### src/rtl/mdu_issue_ctrl.sv
// mdu_issue_ctrl: issues multiply/divide operations to the MDU, tracks the
// in-flight operation, stalls HI/LO-accessing D-stage instructions while the
// MDU is occupied, and keeps a watchdog plus two performance counters.
module mdu_issue_ctrl #(
    parameter int         MUL_LAT = 5,
    parameter int         DIV_LAT = 10,
    parameter int         WDOG    = 15,
    // Instruction-type codes; keep in step with the shared CONST.v encodings.
    parameter logic [5:0] T_MULT  = 6'd20,
    parameter logic [5:0] T_MULTU = 6'd21,
    parameter logic [5:0] T_MADD  = 6'd22,
    parameter logic [5:0] T_DIV   = 6'd23,
    parameter logic [5:0] T_DIVU  = 6'd24,
    parameter logic [5:0] T_MTHI  = 6'd25,
    parameter logic [5:0] T_MTLO  = 6'd26,
    parameter logic [5:0] T_MFHI  = 6'd27,
    parameter logic [5:0] T_MFLO  = 6'd28
) (
    input  logic        clk,
    input  logic        reset,
    input  logic [5:0]  d_instr_type,
    input  logic [5:0]  e_instr_type,
    input  logic        e_valid,
    input  logic        flush,
    input  logic        mdu_busy,
    output logic        mdu_start,
    output logic [5:0]  mdu_instr_type,
    output logic        stall_d,
    output logic        wdog_err,
    output logic [31:0] perf_busy,
    output logic [15:0] perf_ops
);

    localparam int         WDW     = $clog2(WDOG + 1) + 1;
    localparam logic [WDW-1:0] WDOG_V  = WDOG[WDW-1:0];
    localparam logic [WDW-1:0] WDOG_M1 = WDOG_V - 1'b1;
    localparam logic [3:0] MUL_CNT = MUL_LAT[3:0];
    localparam logic [3:0] DIV_CNT = DIV_LAT[3:0];

    typedef enum logic {
        IDLE = 1'b0,
        RUN  = 1'b1
    } state_t;

    function automatic logic is_div(input logic [5:0] t);
        return (t == T_DIV) || (t == T_DIVU);
    endfunction

    function automatic logic is_long(input logic [5:0] t);
        return (t == T_MULT) || (t == T_MULTU) || (t == T_MADD) || is_div(t);
    endfunction

    function automatic logic is_access(input logic [5:0] t);
        return is_long(t) || (t == T_MTHI) || (t == T_MTLO) ||
               (t == T_MFHI) || (t == T_MFLO);
    endfunction

    state_t          state_q, state_d;
    logic [3:0]      cnt_q, cnt_d, cnt_dec;
    logic [WDW-1:0]  wdog_q, wdog_d;
    logic            err_q, err_d;
    logic [31:0]     pbusy_q, pbusy_d;
    logic [15:0]     pops_q, pops_d;
    logic            issue;

    // Issue only from IDLE, never on a flushed slot, never while reset is held.
    assign issue = reset & e_valid & is_long(e_instr_type) & ~flush & (state_q == IDLE);

    assign mdu_start      = issue;
    assign mdu_instr_type = (reset & e_valid & ~flush) ? e_instr_type : 6'h0;
    assign stall_d        = is_access(d_instr_type) & (issue | (state_q == RUN) | mdu_busy);
    assign wdog_err       = err_q;
    assign perf_busy      = pbusy_q;
    assign perf_ops       = pops_q;

    // Next-state logic: issue loads the latency, RUN counts down and waits for the MDU.
    always_comb begin
        state_d = state_q;
        cnt_d   = cnt_q;
        cnt_dec = (cnt_q == 4'd0) ? 4'd0 : cnt_q - 4'd1;
        wdog_d  = wdog_q;
        err_d   = err_q;
        pbusy_d = pbusy_q;
        pops_d  = pops_q;
        case (state_q)
            IDLE: begin
                if (issue) begin
                    state_d = RUN;
                    cnt_d   = is_div(e_instr_type) ? DIV_CNT : MUL_CNT;
                    wdog_d  = '0;
                    pops_d  = pops_q + 16'd1;
                end
            end
            RUN: begin
                // A flush here is ignored: the MDU cannot cancel an operation.
                cnt_d   = cnt_dec;
                pbusy_d = pbusy_q + 32'd1;
                if (wdog_q < WDOG_V) wdog_d = wdog_q + 1'b1;
                if (wdog_q >= WDOG_M1) err_d = 1'b1;
                // Leave once the countdown reaches zero and the MDU has dropped busy.
                if ((cnt_dec == 4'd0) && !mdu_busy) state_d = IDLE;
            end
            default: state_d = IDLE;
        endcase
    end

    // State and counter registers with asynchronous active-low reset.
    always_ff @(posedge clk or negedge reset) begin
        if (!reset) begin
            state_q <= IDLE;
            cnt_q   <= 4'd0;
            wdog_q  <= '0;
            err_q   <= 1'b0;
            pbusy_q <= 32'd0;
            pops_q  <= 16'd0;
        end else begin
            state_q <= state_d;
            cnt_q   <= cnt_d;
            wdog_q  <= wdog_d;
            err_q   <= err_d;
            pbusy_q <= pbusy_d;
            pops_q  <= pops_d;
        end
    end

endmodule
### config.mk
export PLATFORM = asap7
export DESIGN_NAME = mdu_issue_ctrl
export DESIGN_NICKNAME = d
export VERILOG_FILES = /design/src/rtl/mdu_issue_ctrl.sv
export SDC_FILE = /design/constraint.sdc
export NUM_CORES = 1
export LEC_CHECK = 0
export CELL_PAD_IN_SITES_DETAIL_PLACEMENT = 0
export CELL_PAD_IN_SITES_GLOBAL_PLACEMENT = 1
export CORE_MARGIN = 1
export CORE_UTILIZATION = 43
export CORNER = WC
export CTS_CLUSTER_SIZE = 20
export DETAILED_ROUTE_END_ITERATION = 7
export DONT_BUFFER_PORTS = 1
export GPL_ROUTABILITY_DRIVEN = 1
export PLACE_DENSITY = 0.7
export SETUP_SLACK_MARGIN = 5.0
export SKIP_CTS_REPAIR_TIMING = 1
export SYNTH_ARGS = -nofsm -noshare
export SYNTH_HDL_FRONTEND = slang
export SYNTH_SLANG_ARGS = --single-unit
### constraint.sdc
# times in ps, capacitances in fF
create_clock -name clk -period 522 [get_ports clk]
set_clock_uncertainty 10 [all_clocks]
set_input_delay 26.1 -clock clk [delete_from_list [all_inputs] [get_ports clk]]
set_output_delay 26.1 -clock clk [all_outputs]
set_load 2 [all_outputs]
# Word-level counts from Yosys, hierarchy flattened
# Cells that the tools add are included.
[word_totals]
ramBits = 0
latchBits = 0
in_bits = 17
n_memories = 0
wordCells = 68
out_inout_bits = 57
romBits = 0
regBits = 59
[classes]
n_mux = 11
shifts = 0
n_eq_ne = 16
div = 0
add_sub_neg = 4
bitwise_logic = 10
n_reduce_logical = 19
n_lt_le_gt_ge = 2
multipliers = 0
[op_table]
columns = ["op", "count"]
rows = [
  ["$eq 6x5->1 const B", 14],
  ["$add 32x1->32 const B", 1],
  ["$add 16x1->16 const B", 1],
  ["$logic_or 1x1->1", 12],
  ["$mux 4", 3],
  ["$mux 5", 2],
  ["$pmux 5 s2", 1],
  ["$logic_not 4->1", 2],
  ["$pmux 4 s2", 1],
  ["$and 1x1->1", 6],
  ["$mux 6", 1],
  ["$reduce_and 2->1", 3],
  ["$add 5x1->5 const B", 1],
  ["$ge 5x4->1 const B", 1],
  ["$lt 5x4->1 const B", 1],
  ["$sub 4x1->4 const B", 1],
  ["$mux 1", 2],
  ["$ne 2x1->1 const B", 1],
  ["$ne 2x2->1 const B", 1],
  ["$not 1->1", 2],
  ["$or 1x1->1", 2],
  ["$pmux 1 s2", 1],
  ["$logic_and 1x1->1", 1],
  ["$logic_not 1->1", 1],
]

# Longest topological paths before layout
# Gate-level depths: netlist (run 1).
[logic_depth]
ltp_word = 10
ltp_mapped = 7

# Least setup slack after synthesis (run 1)
# Ideal clock, no wire load.
[synth_path]
kind = "reg-to-reg"
startpoint = "register state_q"
endpoint = "register pbusy_q[27], in the netlist perf_busy[27]"
required_ps = 473.9
n_path_buf = 1
setup_time_ps = 38.1
setup_slack_ps = 19.1
path_stages_with_launch = 7
arrival_time_ps = 454.8
path_cell_list = "DFFASRHQNx1 -> BUFx6f -> OR4x2 -> OR5x1 -> OR4x2 -> OR4x1 -> XNOR2x1"
[synth_rtl]
columns = ["element", "line_no", "rtl"]
rows = [
  ["start: declaration", "58", "state_t state_q, state_d;"],
  ["start signal: assignment", "117", "state_q <= state_d;"],
  ["end signal: assignment", "121", "pbusy_q <= pbusy_d;"],
  ["end: declaration", "62", "logic [31:0] pbusy_q, pbusy_d;"],
]

==> results of run 1 <==
-- flip-flops by register name, summed over array words and instances (netlist names) --
signal,count
perf_busy,32
state_q,1
wdog_err,1
perf_ops,16
cnt_q,4
wdog_q,5
-- stage by stage --
step / utilization, % / power [mW]
CTS: 50.65 / 0.2187
detailed placement: 48.90 / 0.1386
floorplan: - / 0.1315
global placement: 48.90 / 0.1383
global route: 52.35 / 0.2300
finish: 52.35 / 0.2209
-- placed cells by master (no fill, tap or decap), types with 2 or more instances in the layout --
master,netlist,final
AOI21x1,3,3
OA21x2,2,2
XNOR2x2,32,32
NAND2x1,6,6
TIEHIx1,1,59
OR2x2,3,3
AND3x1,4,4
AO22x1,3,3
NOR2x1,7,7
AND2x2,19,19
OR4x1,13,13
XNOR2x1,2,2
BUFx2,4,42
OR3x1,22,22
BUFx8,0,4
OAI21x1,12,12
DFFASRHQNx1,59,59
OR5x2,3,3
INVx1,65,64
OR4x2,2,2
BUFx10,0,3
INVx3,0,2
OA211x2,2,2
OR5x1,7,7
AO21x1,12,11
-- report_power, final --
| group | leakage [nW] | internal, mW | total, mW | switching, mW |
|---|---|---|---|---|
| sequential | 119 | 0.0828 | 0.0930 | 0.0101 |
| clock | 29.9 | 0.0435 | 0.0805 | 0.0369 |
| combinational | 392 | 0.0224 | 0.0474 | 0.0246 |
| total | 541 | 0.149 | 0.221 | 0.0716 |
-- logic make-up (layout without fill, tap and decap cells) --
family	after synthesis	after routing	synth area share, %
AO/OA/AOI/OAI	36	36	9.121
AND/OR/NAND/NOR	88	88	19.08
XOR/XNOR	35	35	12.93
flip-flops	59	59	51.25
other	1	59	0.1002
buffers and inverters	70	117	7.518
-- how the worst max path moves through the flow --
stage                     cells after the start             to    startpoint  slack, ps
after floorplan                               6  perf_busy[27]       state_q         19
after detailed placement                      5  perf_busy[27]  perf_busy[6]         17
after CTS                                     5      mdu_start       state_q        -50
after global placement                        5  perf_busy[27]  perf_busy[6]         21
after global routing                          7        stall_d       state_q          7
final                                         6  perf_busy[27]       state_q         16
-- critical path, cell delays in order (launching register included) --
cell and delay, ps:
DFFASRHQNx1 100, BUFx2 38, OR4x2 65, OR5x1 87, OR4x2 86, OR4x1 69, XNOR2x1 20
-- metal layers --
| metal | GRT usage (%) | routed length (µm) |
|---|---|---|
| M2 | 12.93 | 265 |
| M3 | 12.18 | 361 |
| M4 | 3.350 | 79 |
| M5 | 2.599 | 38 |
| M6 | 0 | 0 |
| M7 | 0 | 0 |
-- final cells by class --
type / count / area share, %
clock buffer: 14 / 3.081
clock inverter: 2 / 0.2775
inverter: 65 / 5.440
multi-input combinational: 159 / 34.19
sequential: 59 / 42.58
tap: 74 / 4.108
tie: 59 / 4.913
timing repair buffer: 36 / 5.412
==> results_dict.tcl, run 1 <==
set metrics [dict create \
    tns_ps 0 \
    ys_warn_count 1 \
    synth_common_cells "INVx1 (65), DFFASRHQNx1 (59), XNOR2x2 (32)" \
    cp-start-kind "flop" \
    max_freq_mhz 1976 \
    place_area_um2 49.06 \
    io_buffers 0 \
    dpl.hpwl_um 555.1 \
    cts_made_buffers 9 \
    synth_ff_type "DFFASRHQNx1" \
    reg2reg_slack_ps 16 \
    final_nets 406 \
    grt_pass1_wl_mm 1.185 \
    core-area_um2 100.3 \
    ff_latch_area_um2 22.37 \
    clock-sinks 59 \
    timing.final.setup_violations 0 \
    rsz0062_at_grt "false" \
    critical_path_class "reg -> reg" \
    cts_buffer_depth 2 \
    nFillCells 578 \
    vias 2814 \
    synth_top_area_share_pct 51.25 \
    multi_input_area_um2 17.96 \
    place_inst 432 \
    syn_to_final_growth_pct 20.38 \
    cts-root-buf "BUFx2" \
    n_antenna_cell 0 \
    instances_no_fill 468 \
    power.leakage_nw 540.8 \
    cts_tree "built" \
    finalHoldViolations 0 \
    grt_use_total_pct 6.273 \
    min_from "e_instr_type[2]" \
    crit_fanout 5 \
    dieArea_um2 145.8 \
    wl_per_cell_um 1.592 \
    worst_slew_pin_slew_ps 126.5 \
    rows 37 \
    die_w_um 12.07 \
    clk_latency_ps 92 \
    grt_remaining_overflow 0 \
    synthesis.area_um2 43.64 \
    drtPass1Iterations 3 \
    yosysMostFrequentCell "INVx1" \
    fin_area_um2 52.53 \
    holdPathEnd "wdog_q[2]" \
    ant_nets 0 \
    final.min_clock_period_ps 506.1 \
    ios 74 \
    min_period_over_period_pct 96.96 \
    r2r_end "perf_busy[27]" \
    drt_iter0_markers 43 \
    initial_utilization_pct 43.49 \
    async_reset_ff_share_pct 100.0 \
    synth_seq_area_share_pct 51.25 \
    grt_max_degree 62 \
    relSlewSlack_pct 60.46 \
    status "finished clean" \
    critical_path_required_ps 574 \
    ir_worst_vdd_mv 1.693 \
    grt_pass1_vias 2593 \
    cp.arrival_ps 558 \
    powerDensity_mw_per_mm2 4204 \
    drc 0 \
    via_per_inst 6.013 \
    reg2reg_depth 6 \
    wirelength_um 745 \
    layout_setup_ws_ps 15.89 \
    cp-end-kind "flop" \
    drv_cap 0 \
    path_clk_slew_ps 47 \
    die_h_um 12.07 \
    hold_ws_ps 10.28 \
    ys_types 28 \
    layout-drive-gt1-share_pct 30.20 \
    htree_num_levels 3 \
    hold-path-cell-count 5 \
    dp_slack_ps 16.60 \
    hold_class "in -> reg" \
    drv_slew 0 \
    r2r-start "state_q" \
    synthCells 289 \
    post_synth.cell_area_avg_um2 0.1510 \
    synth_area_leaders "DFFASRHQNx1 (51%), XNOR2x2 (12%), INVx1 (6.5%)" \
    yosys.area.top_type "DFFASRHQNx1" \
    globalplace.congestion 0.5295 \
    ys_seq_elements 59 \
]
No activity file was read; power rests on OpenSTA's default activity.
==> run 2, diff against run 1 <==
==> constraint.sdc (replaced) <==
# times in ps, capacitances in fF
create_clock -name clk -period 522 [get_ports clk]
set_clock_uncertainty 10 [all_clocks]
set_input_delay 78.3 -clock clk [delete_from_list [all_inputs] [get_ports clk]]
set_output_delay 78.3 -clock clk [all_outputs]
set_load 2 [all_outputs]
==> run 2 against run 1 <==
  * Count of clock-buffer cells in the layout unchanged
  * Sequential power about the same
  * Critical path depth unchanged
  * Register-to-register slack worse by 5 ps
  * Power down 0.80%
  * Via count down 2.4%
  * Largest cell class unchanged
==> results_dict.tcl, run 2 (synthesis results as in run 1) <==
set metrics [dict create \
    clk_latency_ps 93 \
    io_buffers 0 \
    worst_slew_pin_slew_ps 138.6 \
    r2r-start "state_q" \
    power.leakage_nw 529.1 \
    place_inst 432 \
    layout-drive-gt1-share_pct 28.57 \
    rows 37 \
    crit_fanout 5 \
    globalplace.congestion 0.5337 \
    ff_latch_area_um2 22.37 \
    dp_slack_ps 17.67 \
    dieArea_um2 145.8 \
    cts-root-buf "BUFx2" \
    grt_pass1_vias 2607 \
    min_from "e_instr_type[1]" \
    relSlewSlack_pct 56.67 \
    vias 2746 \
    cts_made_buffers 9 \
    max_freq_mhz 1956 \
    largest_reg_flops 32 \
    grt_max_degree 62 \
    hold-path-cell-count 2 \
    drc 0 \
    finalHoldViolations 0 \
    holdPathEnd "cnt_q[3]" \
    die_h_um 12.07 \
    grt_use_m3_pct 12.00 \
    htree_num_levels 3 \
    cp.arrival_ps 563 \
    path_delay_family "simple AND/OR/NAND/NOR gates" \
    final.min_clock_period_ps 511.1 \
    wirelength_um 742 \
    final_nets 397 \
    use_m4_pct 3.729 \
    timing.final.setup_violations 0 \
    path_cells "BUFx3 > OR4x2 > OR5x1 > OR4x2 > OR4x1 > XNOR2x1" \
    top_usage_layer "M2" \
    die_w_um 12.07 \
    reg2reg_slack_ps 11 \
    grt_pass1_wl_mm 1.198 \
    cp-start-kind "flop" \
    ios 74 \
    r2r_end "perf_busy[27]" \
    hold_class "in -> reg" \
    n_antenna_cell 0 \
    core-area_um2 100.3 \
    path_clk_slew_ps 48 \
    clock-sinks 59 \
    path_buf_inv 1 \
    cpPeakStageDelay_ps 104 \
    rsz0062_at_grt "true" \
    dpl.hpwl_um 553.3 \
    reg2reg_depth 6 \
    hold_ws_ps 18.77 \
    via_per_inst 5.983 \
    min_period_over_period_pct 97.92 \
    cts_buffer_depth 2 \
    critical_path_required_ps 574 \
    drt_iter0_markers 74 \
    drv_slew 0 \
    initial_utilization_pct 43.49 \
    critical_path_class "reg -> reg" \
    nFillCells 528 \
    powerDensity_mw_per_mm2 4227 \
    crit_slowest_cell "DFFASRHQNx1" \
    multi_input_area_um2 17.96 \
    wl_per_cell_um 1.617 \
    cp-end-kind "flop" \
    final_cell_mix "INVx1 (64), DFFASRHQNx1 (59), TIEHIx1 (59), BUFx2 (33), XNOR2x2 (32)" \
    ir_worst_vdd_mv 1.454 \
    ant_nets 0 \
    drv_cap 0 \
    status "finished clean" \
    fin_area_um2 51.83 \
    crit_top_cell "OR4x2" \
    grtUsagem2_pct 13.38 \
    layout_setup_ws_ps 10.87 \
    place_area_um2 49.06 \
    grt_use_total_pct 6.332 \
    grt_remaining_overflow 0 \
    instances_no_fill 459 \
    cts_tree "built" \
    drtPass1Iterations 3 \
    syn_to_final_growth_pct 18.78 \
    mostFrequentLayoutCell "INVx1" \
]
-- run 2: changes by cell type in the layout (fill, tap and decap cells not counted) --
cell    change
BUFx10      -1
BUFx2       -9
BUFx6f      +1
INVx3       -1
INVx4       +1
-- run 2: final cells by class --
cell class / instances / area share (%)
tap: 74 / 4.163
timing repair buffer: 27 / 4.163
tie: 59 / 4.979
multi-input combinational: 159 / 34.66
sequential: 59 / 43.15
clock inverter: 2 / 0.3094
clock buffer: 14 / 3.066
inverter: 65 / 5.513
-- run 2: per-layer routing --
metal	routed length, µm	vias to the layer above
M1	-	1051
M6	0	0
M4	76	46
M2	280	1505
M7	0	-
M3	347	144
M5	38	0
-- run 2: worst max path at each step --
stage	startpoint	to	slack [ps]	cells after the start
after floorplan	state_q	perf_busy[27]	19	6
after global placement	perf_busy[6]	perf_busy[27]	21	5
after detailed placement	perf_busy[6]	perf_busy[27]	18	5
after CTS	state_q	mdu_start	-44	4
after global routing	state_q	perf_busy[27]	-0.8	6
final	state_q	perf_busy[27]	11	6
-- run 2: report_power, final --
part / total (mW) / internal (mW) / leakage (nW) / switching (mW)
sequential: 0.0929 / 0.0828 / 119 / 0.00995
clock: 0.0800 / 0.0425 / 29.3 / 0.0375
combinational: 0.0462 / 0.0213 / 381 / 0.0245
total: 0.219 / 0.147 / 529 / 0.0720
-- run 2: per-stage QoR --
stage               power, mW  TNS, ps  util, %
global placement       0.1387        0    48.90
finish                 0.2191        0    51.66
floorplan              0.1315        0        -
CTS                    0.2186   -82.88    50.64
detailed placement     0.1389        0    48.90
global route           0.2287  -0.8294    51.66
